$ cat src/rtl/smart_lights_pkg.sv
`default_nettype none
// ============================================================================
// Module      : smart_lights_pkg
// Description : Shared definitions for the smart-lights zone controller:
//               zone state encoding, counter width helpers and the hold-time
//               derivation.
// Revision    : 1.0 - initial release
// ============================================================================
package smart_lights_pkg;

  typedef enum logic [1:0] {
    ZS_IDLE = 2'b00,
    ZS_WAIT = 2'b01,
    ZS_LIT  = 2'b10,
    ZS_HOLD = 2'b11
  } zone_state_t;

  // $clog2 clamped to at least 1 bit so degenerate sizes still give a
  // legal vector.
  function automatic int unsigned clog2_min1(input int unsigned v);
    return (v <= 1) ? 1 : $clog2(v);
  endfunction

  // Bits needed to hold any value in 0..max_val.
  function automatic int unsigned cnt_width(input int unsigned max_val);
    return clog2_min1(max_val + 1);
  endfunction

  // Off-delay expressed in timebase ticks.
  function automatic int unsigned hold_ticks(input int unsigned sec,
                                             input int unsigned tick_hz);
    return sec * tick_hz;
  endfunction

endpackage
`default_nettype wire

$ cat src/rtl/pir_debounce.sv
`default_nettype none
// ============================================================================
// Module      : pir_debounce
// Description : Two-flop synchroniser and tick-based debouncer for one
//               active-low PIR channel. The debounced level only changes
//               after the synchronised input has disagreed with it for
//               DEBOUNCE_TICKS consecutive ticks.
// Revision    : 1.0 - initial release
// Ports       :
//   clk       in  1  system clock
//   reset_n   in  1  asynchronous active-low reset
//   i_tick    in  1  one-cycle timebase strobe
//   i_pir_n   in  1  raw PIR input, active-low, asynchronous
//   o_motion  out 1  debounced motion, active-high
// ============================================================================
module pir_debounce
  import smart_lights_pkg::*;
#(
  parameter int unsigned DEBOUNCE_TICKS = 20
) (
  input  logic clk,
  input  logic reset_n,
  input  logic i_tick,
  input  logic i_pir_n,
  output logic o_motion
);

  localparam int unsigned c_CNT_W = cnt_width(DEBOUNCE_TICKS);

  logic               r_sync1;
  logic               r_sync2;
  logic               r_motion;
  logic [c_CNT_W-1:0] r_cnt;
  logic               w_raw;

  assign w_raw    = ~r_sync2;
  assign o_motion = r_motion;

  // Synchroniser resets to the idle (high) level so releasing reset does
  // not look like a PIR edge.
  always_ff @(posedge clk or negedge reset_n) begin
    if (!reset_n) begin
      r_sync1  <= 1'b1;
      r_sync2  <= 1'b1;
      r_motion <= 1'b0;
      r_cnt    <= '0;
    end else begin
      r_sync1 <= i_pir_n;
      r_sync2 <= r_sync1;
      if (w_raw == r_motion) begin
        r_cnt <= '0;
      end else if (i_tick) begin
        // The tick that would bring the count to DEBOUNCE_TICKS flips the
        // state instead of storing that value.
        if (r_cnt == c_CNT_W'(DEBOUNCE_TICKS - 1)) begin
          r_motion <= w_raw;
          r_cnt    <= '0;
        end else begin
          r_cnt <= r_cnt + 1'b1;
        end
      end
    end
  end

endmodule
`default_nettype wire

$ cat src/rtl/smart_lights_zone_ctrl.sv
`default_nettype none
// ============================================================================
// Module      : smart_lights_zone_ctrl
// Description : Multi-zone lighting controller. Debounces N PIR inputs, runs
//               a per-zone occupancy FSM with a retriggerable hold timer and
//               a round-robin arbiter that keeps at most MAX_ON zones lit.
// Revision    : 1.0 - initial release
// Ports       :
//   clk          in  1                  system clock
//   reset_n      in  1                  asynchronous active-low reset
//   i_pir_n      in  N_ZONES            raw PIR inputs, active-low
//   i_enable     in  1                  global lights enable
//   o_led_out    out N_ZONES            zone LEDs, active-high
//   o_waiting    out N_ZONES            zone has motion but no budget slot
//   o_lit_count  out clog2(N_ZONES+1)   number of zones currently lit
// ============================================================================
module smart_lights_zone_ctrl
  import smart_lights_pkg::*;
#(
  parameter int unsigned CLK_FREQ_HZ    = 50_000_000,
  parameter int unsigned TICK_HZ        = 1000,
  parameter int unsigned N_ZONES        = 4,
  parameter int unsigned MAX_ON         = 2,
  parameter int unsigned HOLD_TIME_SEC  = 5,
  parameter int unsigned DEBOUNCE_TICKS = 20
) (
  input  logic                         clk,
  input  logic                         reset_n,
  input  logic [N_ZONES-1:0]           i_pir_n,
  input  logic                         i_enable,
  output logic [N_ZONES-1:0]           o_led_out,
  output logic [N_ZONES-1:0]           o_waiting,
  output logic [$clog2(N_ZONES+1)-1:0] o_lit_count
);

  localparam int unsigned c_DIV        = CLK_FREQ_HZ / TICK_HZ;
  localparam int unsigned c_PRE_W      = clog2_min1(c_DIV);
  localparam int unsigned c_HOLD_TICKS = hold_ticks(HOLD_TIME_SEC, TICK_HZ);
  localparam int unsigned c_HOLD_W     = cnt_width(c_HOLD_TICKS);
  localparam int unsigned c_PTR_W      = clog2_min1(N_ZONES);
  localparam int unsigned c_LIT_W      = $clog2(N_ZONES + 1);

  logic [c_PRE_W-1:0] r_presc;
  logic               w_tick;

  logic [N_ZONES-1:0] w_motion;
  logic [N_ZONES-1:0] w_lit;
  logic [N_ZONES-1:0] w_elig;
  logic [N_ZONES-1:0] w_grant;
  logic [c_PTR_W-1:0] r_rr_ptr;
  logic [c_PTR_W-1:0] w_rr_next;
  logic [c_LIT_W-1:0] w_lit_now;

  // --------------------------------------------------------------------------
  // Timebase: one-cycle tick when the prescaler wraps.
  // --------------------------------------------------------------------------
  assign w_tick = (r_presc == c_PRE_W'(c_DIV - 1));

  always_ff @(posedge clk or negedge reset_n) begin
    if (!reset_n) begin
      r_presc <= '0;
    end else if (w_tick) begin
      r_presc <= '0;
    end else begin
      r_presc <= r_presc + 1'b1;
    end
  end

  // --------------------------------------------------------------------------
  // Budget arbiter. Only the current-state lit count is used, so a slot
  // freed this cycle is granted on the following one. A WAIT zone that is
  // about to drop back to IDLE is not eligible, so no grant is wasted.
  // --------------------------------------------------------------------------
  always_comb begin : p_arb
    int                 v_sum;
    logic [c_PTR_W-1:0] v_idx;
    logic               v_found;
    v_sum     = 0;
    v_idx     = '0;
    v_found   = 1'b0;
    w_grant   = '0;
    w_rr_next = r_rr_ptr;
    w_lit_now = '0;
    for (int i = 0; i < int'(N_ZONES); i++) begin
      w_lit_now = w_lit_now + c_LIT_W'(w_lit[i]);
    end
    if (w_lit_now < c_LIT_W'(MAX_ON)) begin
      for (int k = 0; k < int'(N_ZONES); k++) begin
        v_sum = int'(r_rr_ptr) + k;
        if (v_sum >= int'(N_ZONES)) begin
          v_sum = v_sum - int'(N_ZONES);
        end
        v_idx = c_PTR_W'(v_sum);
        if (!v_found && w_elig[v_idx]) begin
          v_found        = 1'b1;
          w_grant[v_idx] = 1'b1;
          w_rr_next      = (v_sum == int'(N_ZONES) - 1) ? '0 : c_PTR_W'(v_sum + 1);
        end
      end
    end
  end

  always_ff @(posedge clk or negedge reset_n) begin
    if (!reset_n) begin
      r_rr_ptr <= '0;
    end else begin
      r_rr_ptr <= w_rr_next;
    end
  end

  // --------------------------------------------------------------------------
  // Per-zone debounce and occupancy FSM.
  // --------------------------------------------------------------------------
  for (genvar i = 0; i < int'(N_ZONES); i++) begin : g_zone
    zone_state_t         r_state;
    zone_state_t         w_state_nxt;
    logic [c_HOLD_W-1:0] r_hold;
    logic [c_HOLD_W-1:0] w_hold_nxt;

    pir_debounce #(
      .DEBOUNCE_TICKS (DEBOUNCE_TICKS)
    ) u_deb (
      .clk      (clk),
      .reset_n  (reset_n),
      .i_tick   (w_tick),
      .i_pir_n  (i_pir_n[i]),
      .o_motion (w_motion[i])
    );

    always_comb begin
      w_state_nxt = r_state;
      w_hold_nxt  = r_hold;
      if (!i_enable) begin
        w_state_nxt = ZS_IDLE;
      end else begin
        case (r_state)
          ZS_IDLE: begin
            if (w_motion[i]) w_state_nxt = ZS_WAIT;
          end
          ZS_WAIT: begin
            if (!w_motion[i])    w_state_nxt = ZS_IDLE;
            else if (w_grant[i]) w_state_nxt = ZS_LIT;
          end
          ZS_LIT: begin
            if (!w_motion[i]) begin
              w_state_nxt = ZS_HOLD;
              w_hold_nxt  = c_HOLD_W'(c_HOLD_TICKS);
            end
          end
          ZS_HOLD: begin
            // Retrigger keeps the budget slot; expiry happens on the tick
            // that sees the counter at 1.
            if (w_motion[i]) begin
              w_state_nxt = ZS_LIT;
            end else if (w_tick) begin
              if (r_hold == c_HOLD_W'(1)) w_state_nxt = ZS_IDLE;
              w_hold_nxt = r_hold - 1'b1;
            end
          end
          default: w_state_nxt = ZS_IDLE;
        endcase
      end
    end

    always_ff @(posedge clk or negedge reset_n) begin
      if (!reset_n) begin
        r_state <= ZS_IDLE;
        r_hold  <= '0;
      end else begin
        r_state <= w_state_nxt;
        r_hold  <= w_hold_nxt;
      end
    end

    assign w_lit[i]     = (r_state == ZS_LIT) || (r_state == ZS_HOLD);
    assign w_elig[i]    = (r_state == ZS_WAIT) && w_motion[i] && i_enable;
    assign o_led_out[i] = w_lit[i];
    assign o_waiting[i] = (r_state == ZS_WAIT);
  end

  assign o_lit_count = w_lit_now;

endmodule
`default_nettype wire

$ cat config.mk
export PLATFORM = ihp-sg13g2
export DESIGN_NAME = smart_lights_zone_ctrl
export DESIGN_NICKNAME = d
export VERILOG_FILES = /design/src/rtl/smart_lights_pkg.sv /design/src/rtl/pir_debounce.sv /design/src/rtl/smart_lights_zone_ctrl.sv
export SDC_FILE = /design/constraint.sdc
export NUM_CORES = 1
export LEC_CHECK = 0
export BUFFER_PORTS_ARGS = -buffer_cell sg13g2_buf_2
export CAP_MARGIN = 10
export CORE_UTILIZATION = 50
export CTS_CLUSTER_DIAMETER = 80
export DETAILED_ROUTE_END_ITERATION = 8
export PLACE_DENSITY = 0.68
export SLEW_MARGIN = 20
export SYNTH_ARGS = -nofsm -noshare
export SYNTH_HDL_FRONTEND = slang
export SYNTH_SLANG_ARGS = --single-unit
$ cat constraint.sdc
create_clock -name clk -period 2 [get_ports clk]
set_input_delay 0.3 -clock clk [delete_from_list [all_inputs] [get_ports clk]]
set_output_delay 0.3 -clock clk [all_outputs]
set_load 0.05 [all_outputs]
## Word-level counts from Yosys, hierarchy flattened

Cells that the tools add are included.

- Bits in registers: 110
- Bits of input ports: 7
- Output and inout bits: 11
- Word-level logic and storage cells: 293

- $add $sub $neg: 23
- $lt $le $gt $ge: 13
- Eq/ne operators: 61
- Multiplexer cells: 111
- Bitwise gates (word level): 11
- Reduce and logical (&&, ||, !) cells: 48

Operator list:

| kind | count |
|---|---|
| $mux W32 | 8 |
| $mux W13 | 12 |
| $eq A32 B3 Y1 const B | 4 |
| $pmux W13 S2 | 4 |
| $mux W2 | 40 |
| $mux W5 | 12 |
| $eq A13 B1 Y1 const B | 4 |
| $sub A13 B1 Y13 const B | 4 |
| $reduce_and A5 Y1 | 8 |
| $mux W4 | 8 |
| $pmux W2 S4 | 4 |
| $add A5 B1 Y5 const B | 4 |
| $eq A5 B5 Y1 const B | 4 |
| $add A16 B1 Y16 const B | 1 |
| $eq A16 B16 Y1 const B | 1 |
| $eq A2 B2 Y1 const B | 8 |
| $mux W16 | 1 |
| $ne A2 B2 Y1 const B | 8 |
| $ne A4 B2 Y1 const B | 4 |
| $ne A4 B3 Y1 const B | 4 |
| $ne A4 B4 Y1 const B | 4 |
| $reduce_bool A2 Y1 | 8 |
| $logic_and A1 B1 Y1 | 15 |
| $mux W1 | 14 |
| 28 further kinds | 83 |

## Logic depth before layout (Yosys ltp)

Gate-level depths: netlist of run 1.

- Depth after elaboration: 27
- Gate-level depth with buffers: 9
- Mapped depth without buffers: 6

## Modules after synthesis

Synthesis of run 1 repeated with hierarchy kept, for this count alone.

- Cells, all modules: 619
- Area total of the unflattened synthesis: 10,566.8 um^2

By module, submodules not included:

| module | instances | cells each | area an instance (um^2) | sequential area each (um^2) |
|---|---|---|---|---|
| smart_lights_zone_ctrl | 1 | 495 | 7,975.9 | 3,821.1 |
| pir_debounce | 4 | 31 | 647.7 | 391.9 |

## Worst setup path after synthesis of run 1

Ideal clock, no wire load.

- Path type: register to output
- From: reg g_zone[0].r_state[1]
- To: out o_lit_count[1]
- Data arrival time: 1.317 ns
- Data required time: 1.700 ns
- Slack: 0.383 ns
- Stages on the path, launching flop included: 5
- Path buffers: 1
- Cells stage by stage: dfrbpq_1 buf_1 inv_1 nor3_1 nor2b_1

- Word-level cells in the longest chain between the ends: 5
- Elaborated cells between the ends (all ways): 6
- Classes of those cells: 3 x add/sub; 2 x eq/ne; 1 x reduce/logical

Ends and longest elaborated chain:

| what | line | source |
|---|---|---|
| start, declared | smart_lights_zone_ctrl.sv:115 | `zone_state_t r_state;` |
| start signal, assigned | smart_lights_zone_ctrl.sv:170 | `r_state <= w_state_nxt;` |
| $eq A2 B2 Y1 | smart_lights_zone_ctrl.sv:175 | `assign w_lit[i] = (r_state == ZS_LIT) \|\| (r_state == ZS_HOLD);` |
| $logic_or A1 B1 Y1 * | smart_lights_zone_ctrl.sv:175 |  |
| $add A1 B1 Y2 * | smart_lights_zone_ctrl.sv:85 | `w_lit_now = w_lit_now + c_LIT_W'(w_lit[i]);` |
| $add A2 B1 Y3 * | smart_lights_zone_ctrl.sv:85 |  |
| $add A3 B1 Y3 * | smart_lights_zone_ctrl.sv:85 |  |
| end, declared | smart_lights_zone_ctrl.sv:33 | `output logic [$clog2(N_ZONES+1)-1:0] o_lit_count` |

Mark *: on every way between the ends. The rest lies on a longest branch, timed or not.

## Worst setup path after layout of run 1

- From: reg r_presc[0]
- To: reg g_zone[3].r_hold[4]

- Word-level cells in the longest chain between the ends: 3

Ends and longest elaborated chain:

| what | line | source |
|---|---|---|
| start, declared | smart_lights_zone_ctrl.sv:43 | `logic [c_PRE_W-1:0] r_presc;` |
| start signal, assigned | smart_lights_zone_ctrl.sv:65 | `r_presc <= r_presc + 1'b1;` |
| $eq A16 B16 Y1 | smart_lights_zone_ctrl.sv:57 | `assign w_tick = (r_presc == c_PRE_W'(c_DIV - 1));` |
| $ne A2 B1 Y1 (no line) | - |  |
| $reduce_and A5 Y1 (no line) | - |  |
| end signal, assigned | smart_lights_zone_ctrl.sv:171 | `r_hold <= w_hold_nxt;` |
| end, declared | smart_lights_zone_ctrl.sv:117 | `logic [c_HOLD_W-1:0] r_hold;` |

No other way between the ends.
A chain may end at the register's enable or synchronous reset.

==> metrics.md, run 1 <==
| Metric | Value |
|---|---|
| Register area share after synthesis | `48.3%` |
| Number of hold buffers added after cts | `0` |
| Synth area leader | `dfrbpq_1` |
| Combinational power share | `approximately 5.4%` |
| Setup WS post-layout | `0.246 ns` |
| Port-buffer cells | `17` |
| CTS tree | `done` |
| Post-DP Area | `about 11,000 sq um` |
| Max-fanout violation count | `1` |
| Worst setup SP type | `flip-flop` |
| Sw Pwr | `slightly above 0.8 mW` |
| YS warnings | `1` |
| First-pass GRT wire length | `approximately 30,000 um` |
| DRT iter0 DRCs | `291` |
| Core area | `21,900 sq um` |
| Peak supply drop | `slightly below 8 mV` |
| Power per standard cell area | `roughly 430 nW/um^2` |
| CP dominant cell by count | `nand4_1` |
| DR pass1 iterations | `4` |
| Slew @ Worst Pin | `between 0.3 and 0.4 ns` |
| Setup TNS Final | `0 ns` |
| Register area | `~5400 sq um` |
| # setup viols final | `0` |
| Clock slew seen by the registers of the worst setup and hold paths | `0.03 ns` |
| Final instance area | `about 12,000 sq um` |
| Top cells by area, synth | `dfrbpq_1 (48%), nor2_1 (4.5%), nand2_1 (3.8%), o21ai_1 (3.6%), xnor2_1 (3.3%)` |
| Number of buffers created by CTS | `17` |
| XOR/XNOR share of the synthesized area | `between 6 and 7%` |
| Final nets | `about 750` |
| Post-synthesis mux area share | `2.60%` |
| Overall Global Routing Usage | `under 10%` |
| Clock share of power | `a little over a third` |
| Relative slew slack | `a little over four fifths` |
| Max FO, Critical Path | `6` |
| Cell family with most CP delay | `simple AND/OR/NAND/NOR gates` |
| Syn_area_per_cell | `approximately 16 sq um` |
| Compound-Gate Fraction of Synth Area | `between 10 and 15%` |
| Post-Synthesis Cells | `~700` |
| Worst skew pair latency | `0.30 ns` |
| Part of the cycle the worst path needs | `87.7%` |
| Max H-tree Level | `4` |
| Synth Cell Area | `~11,000 sq um` |
| Layout area overhead | `7.88%` |
| Row count | `39` |
| WL Metal2 | `~9200 um` |
| Via count | `about 5,000` |
| Power Total | `roughly 5.2 mW` |
| Static Leak | `between 600 and 700 nW` |
| Max cap viols | `0` |
| Worst Skew | `about 0.0060 ns` |
| Initial Util | `between 50% and 60%` |
| Status | `complete, but fails checks` |
| Pint | `approximately 4.3 mW` |
| Vias in the first global route | `4,916` |
| Share of cells above drive strength 1 | `under 10%` |
| Antenna viol nets, final | `0` |
| Hold Path Class | `input port to flip-flop` |
| Syn nets | `slightly above 700` |
| PostCTS Resize Cnt | `0` |
| Period minus WS final | `1.75 ns` |
| WP buf/inv | `1` |
| Seq cells post-synth | `between 100 and 150` |
| Metal4 wire len | `685 um` |
| CP cell instances | `nand4_1 -> or4_1 -> o21ai_1 -> buf_1 -> nand4_1 -> xor2_1 -> nor2_1` |
| Synth cell types | `33` |
| Pre-CTS setup slack | `0.288 ns` |
| Worst Setup End Kind | `flip-flop` |
| DRC violations left | `0` |
| Ant diodes | `0` |
| Post-CTS setup buffers | `0` |
| Worst path max stage delay | `0.34 ns` |
| Max Clock Freq | `around 570 MHz` |
| Largest net degree at the start of global routing | `17` |
| Part of the power in registers | `between 50 and 60%` |
| Largest family of logic cells by synthesized area | `simple AND/OR/NAND/NOR gates` |
| Gpl congestion | `0.455` |
| Critical Path RT | `around 2.2 ns` |
| Simple-gate share of the synthesized area | `roughly 27%` |
| CTS Sinks | `between 100 and 150` |
| Slowest-stage cell, CP | `or4_1` |
| Clock Path Buffers | `2` |
| # IOs | `18` |
| Die ar. | `roughly 34,000 sq um` |
| GR Overflow Total | `0` |
| Fill count | `around 1,200` |
| Num tapcells | `0` |
| RSZ-0062 raised after global routing | `false` |
| Max-slew violations | `0` |
| Critical path class | `flip-flop to flip-flop` |
| Wire length per cell | `23.5 um` |
| Routed WL | `17,500 um` |
| Die span in y | `between 150 and 200 um` |
| Die width | `around 180 um` |
| Metal3 wire length | `7530 um` |
| Vias per cell | `6.73` |
| Hold Vio Cnt, Final | `0` |
| Clk root buf | `buf_8` |
| Arrival @ worst endpoint | `around 1.9 ns` |
| Initial antenna violation count | `0` |
| Sw Share | `16.0%` |
| DP HPWL | `between 10,000 and 15,000 um` |
| Share of the synthesized area in the top cell type | `about 48%` |
| Failing checks | `fanout limit` |
| Multi-input gate area | `5160 sq um` |
| Final Core Density | `between 50% and 60%` |
-- stage by stage --
step / hold slack (ns) / std cells
6_report: 0.105 / 744
5_1_grt: 0.0724 / 744
4_1_cts: 0.0819 / 744
3_5_place_dp: 0.184 / 725
3_3_place_gp: 0.185 / 725
2_1_floorplan: 0.184 / 706
-- cells by family (layout without fill, tap and decap cells) --
family | after synthesis | in the layout
AOI/OAI and AO/OA | 113 | 113
xor gates and xnor gates | 47 | 47
buffers and inverters | 84 | 122
DFF | 110 | 110
muxes | 16 | 16
and+or+nand+nor | 336 | 336
-- worst paths after layout --
path | to | slack (ns) | depth (start not counted) | from
max | g_zone[3].r_hold[4] | 0.25 | 7 | r_presc[0]
min | g_zone[1].u_deb.r_sync1 | 0.11 | 2 | i_pir_n[1]
max reg2reg | g_zone[3].r_hold[4] | 0.25 | 7 | r_presc[0]
min reg2reg | g_zone[2].u_deb.r_sync2 | 0.19 | 0 | g_zone[2].u_deb.r_sync1
max in group asynchronous | g_zone[3].r_hold[11] | 1.21 | 4 | reset_n
min in group asynchronous | g_zone[2].u_deb.r_sync1 | 0.23 | 1 | reset_n
-- power groups by stage --
stage / Combinational (mW) / Sequential (mW) / Clock [mW]
after detailed placement: 0.278 / 3.11 / 0
after floorplan: 0.207 / 3.08 / 0
after global routing: 0.309 / 3.08 / 1.92
after CTS: 0.280 / 3.08 / 1.84
after global placement: 0.272 / 3.10 / 0
final: 0.278 / 3.08 / 1.80
-- cell type report --
cell class	count	share of cell area, %
flip-flops and latches	110	44.8
multi-input cells	512	42.9
clock buffers	17	6.23
repair buffers	66	4.28
inverters	37	1.67
clock inverters	2	0.0905
-- layout by cell type (no fill, tap or decap), types with 5 or more instances in the layout --
cell type / count
a21o_1: 14
a21oi_1: 38
a221oi_1: 5
a22oi_1: 11
and2_1: 20
and3_1: 5
and4_1: 8
buf_1: 46
buf_16: 16
buf_2: 20
dfrbpq_1: 110
inv_1: 39
mux2_1: 16
nand2_1: 59
nand2b_1: 11
nand3_1: 38
nand3b_1: 6
nand4_1: 21
nor2_1: 69
nor2b_1: 21
nor3_1: 32
nor4_1: 23
o21ai_1: 44
or2_1: 6
or3_1: 8
or4_1: 5
xnor2_1: 25
xor2_1: 22
-- cells in the mapped netlist, drive strengths merged --
cell type	count
nand3	38
or2	7
and2	20
nand3b	6
inv	37
and3	5
nor3	33
nand2	59
dfrbpq	110
buf	47
a22oi	11
and4	8
nor2b	21
or3	8
or4	5
xor2	22
o21ai	44
nor2	70
mux2	16
nand4	21
a221oi	5
xnor2	25
nor4	24
nand2b	11
a21oi	39
a21o	14
-- layer usage --
metal	vias up	GRT usage [%]	share of wire [%]
Metal1	2600	-	-
Metal2	2265	18.6	53
Metal3	134	11.1	43
Metal4	6	0.0265	3.9
Metal5	-	0	0.15
-- worst reg2reg max path: cells and delay by family (launching register included) --
family | cells | stage delay (ns)
simple gates | 4 | 0.82
buf+inv | 1 | 0.18
xor+xnor | 1 | 0.14
flops | 1 | 0.23
compound gates | 1 | 0.26
-- sequential cells by signal, indices dropped and copies added, names as in the netlist --
name                   count
g_zone.r_hold             52
g_zone.u_deb.r_cnt        20
r_presc                   16
g_zone.r_state             8
g_zone.u_deb.o_motion      4
g_zone.u_deb.r_sync1       4
g_zone.u_deb.r_sync2       4
r_rr_ptr                   2
Note: power is estimated with default switching activity, not from simulation.
==> run 2: changes to the inputs <==
PLACE_DENSITY = not set   (was 0.68)
PLACE_DENSITY_LB_ADDON = 0.05   (was not set)
==> run 2 against run 1 <==
Effect of this change:
- the flow still finishes with violations (fanout limit)
- utilization increased by 0.20 points
- first-iteration DRC count increased by 2.4%
- critical path depth decreased by 1
- clock skew rose by 0.0077 ns
- worst setup slack lost 0.0094 ns
- via count is 0.80% lower
- flip-flop and latch count unchanged
- global-route usage is 0.11 points higher
- register-to-register slack improved by 0.13 ns
- final area rose by 0.36%
- cell count is 0.81% higher
- largest cell class unchanged
==> metrics.md, run 2 (synthesis gave the netlist of run 1 again) <==
| Metric | Value |
|---|---|
| Status | `complete, but fails checks` |
| Failing checks | `fanout limit` |
| Worst skew pair latency | `0.31 ns (about the same)` |
| Max H-tree Level | `4 (unchanged)` |
| DRC violations left | `0 (unchanged)` |
| Vias in the first global route | `4,956 (+0.81%)` |
| Die span in y | `184 um (unchanged)` |
| Num tapcells | `0 (unchanged)` |
| Layout area overhead | `8.27%` |
| DP HPWL | `13,400 um (+2.3%)` |
| Initial Util | `50.8% (unchanged)` |
| Metal4 wire len | `431 um (-37%)` |
| Reg2Reg Launch Point | `r_presc[0]` |
| Worst Setup End Kind | `output pin` |
| PostCTS Resize Cnt | `0 (unchanged)` |
| Number of buffers created by CTS | `17 (unchanged)` |
| Gpl congestion | `0.454 (-0.26%)` |
| # IOs | `18 (unchanged)` |
| Metal3 wire length | `7960 um (+5.7%)` |
| DR pass1 iterations | `5 (+1)` |
| Port-buffer cells | `17 (unchanged)` |
| First-pass GRT wire length | `29,600 um (+1.3%)` |
| Ant diodes | `0 (unchanged)` |
| Die width | `184 um (unchanged)` |
| Most frequent cells in the layout | `dfrbpq_1 (110), nor2_1 (69), nand2_1 (59)` |
| Clk root buf | `buf_8` |
| Worst Skew | `0.0136 ns (+0.00765 ns)` |
| Max FO, Critical Path | `8 (+2)` |
| Hold Vio Cnt, Final | `0 (unchanged)` |
| Largest net degree at the start of global routing | `17 (unchanged)` |
| GR Overflow Total | `0 (unchanged)` |
| Max-slew violations | `0 (unchanged)` |
| Via count | `4,965 (-0.80%)` |
| Overall Global Routing Usage | `7.33% (+0.11 points)` |
| Commonest non-fill, non-tap cell in the layout | `dfrbpq_1` |
| Static Leak | `681 nW (-0.13%)` |
| Initial antenna violation count | `0 (unchanged)` |
| Power per standard cell area | `429 nW/um^2 (about the same)` |
| CTS Sinks | `110 (unchanged)` |
| Peak supply drop | `8.78 mV (+13%)` |
| Max cap viols | `0 (unchanged)` |
| Top reg by flops | `g_zone.r_hold` |
| Setup WS post-layout | `0.236 ns (-0.00938 ns)` |
| Max Clock Freq | `567 MHz (-0.53%)` |
| Arrival @ worst endpoint | `1.46 ns (-0.47 ns)` |
| Reg-to-Reg End | `g_zone[3].r_hold[4]` |
| Largest register FFs | `52 (unchanged)` |
| Setup TNS Final | `0 ns (unchanged)` |
| Reg2Reg Depth | `7 (unchanged)` |
| Reg2reg setup slack | `0.38 ns (+0.13 ns)` |
| Row count | `39 (unchanged)` |
| Clock Path Buffers | `2 (unchanged)` |
| Routed WL | `17,700 um (+1.2%)` |
| Antenna viol nets, final | `0 (unchanged)` |
| WL Metal2 | `9290 um (+0.65%)` |
| RSZ-0062 raised after global routing | `false` |
| Share of cells above drive strength 1 | `5.60% (-0.045 points)` |
| Critical path class | `flip-flop to output pin` |
| Slew @ Worst Pin | `0.407 ns (+0.0229 ns)` |
| Critical Path RT | `1.70 ns (-0.48 ns)` |
| Period minus WS final | `1.76 ns (+0.00938 ns)` |
| # setup viols final | `0 (unchanged)` |
| Biggest regs | `g_zone.r_hold (52), g_zone.u_deb.r_cnt (20), r_presc (16)` |
| Max-fanout violation count | `1 (unchanged)` |
| Core area | `21,900 sq um (unchanged)` |
| Wire length per cell | `23.6 um (+0.39%)` |
| Crit path launch | `g_zone[1].r_state[1]` |
| Clock slew seen by the registers of the worst setup and hold paths | `0.03 ns (about the same)` |
| Vias per cell | `6.62 (-1.6%)` |
| Worst setup SP type | `flip-flop` |
| Final nets | `757 (+0.80%)` |
| Number of hold buffers added after cts | `0 (unchanged)` |
| Part of the cycle the worst path needs | `88.2% (+0.47 points)` |
| Crit path to | `o_lit_count[1]` |
| Hold Path Class | `input port to flip-flop` |
| Pre-CTS setup slack | `0.353 ns (+0.0652 ns)` |
| CTS tree | `done` |
| Die ar. | `34,000 sq um (unchanged)` |
| DRT iter0 DRCs | `298 (+2.4%)` |
| Relative slew slack | `83.8% (-0.91 points)` |
| Post-CTS setup buffers | `0 (unchanged)` |
run 2: critical path, cell delays in order, from the launching register on:
cell and delay (ns):
dfrbpq_1 0.27, buf_1 0.15, nand2_1 0.09, a221oi_1 0.15
buf_1 0.20, nor2b_1 0.15, buf_2 0.16
run 2: how the worst min path moves through the flow:
stage | slack, ns | startpoint | to | cells after the start
after floorplan | 0.18 | g_zone[0].u_deb.r_sync1 | g_zone[0].u_deb.r_sync2 | 0
after global placement | 0.18 | g_zone[1].u_deb.r_sync1 | g_zone[1].u_deb.r_sync2 | 0
after detailed placement | 0.18 | g_zone[2].u_deb.r_sync1 | g_zone[2].u_deb.r_sync2 | 0
after CTS | 0.08 | i_pir_n[2] | g_zone[2].u_deb.r_sync1 | 2
after global routing | 0.05 | i_pir_n[2] | g_zone[2].u_deb.r_sync1 | 2
final | 0.1 | i_pir_n[2] | g_zone[2].u_deb.r_sync1 | 2
run 2: report_power, final:
part | total, mW | internal, mW | switching, mW
clock | 1.83 | 1.20 | 0.625
combinational | 0.273 | 0.100 | 0.173
sequential | 3.08 | 3.03 | 0.0481
run 2: cell type report:
| type | instances | area [sq um] |
|---|---|---|
| inverters | 37 | 201 |
| flip-flops and latches | 110 | 5390 |
| multi-input cells | 512 | 5160 |
| clock inverters | 2 | 10.9 |
| clock buffers | 17 | 749 |
| repair buffers | 72 | 559 |
| fillers | 1187 | 9870 |
run 2: routing by layer:
layer   global-route usage (%)  vias up  part of all wire [%]
Metal4                   0.159        0                   2.4
Metal3                    12.0       99                    45
Metal5                       0        -                     0
Metal2                    17.8     2262                    53
Metal1                       -     2604                     -
run 2: through the flow:
stage          area [sq um]  instances  total power, mW  utilization [%]  hold WS [ns]
6_report              12100        750             5.18             55.0        0.0993
5_1_grt               12100        750             5.33             55.0        0.0516
4_1_cts               12100        750             5.22             55.0        0.0780
3_5_place_dp          11300        731             3.38             51.6         0.184
3_3_place_gp          11300        731             3.38             51.6         0.184
2_1_floorplan         11100        706             3.29                -         0.184
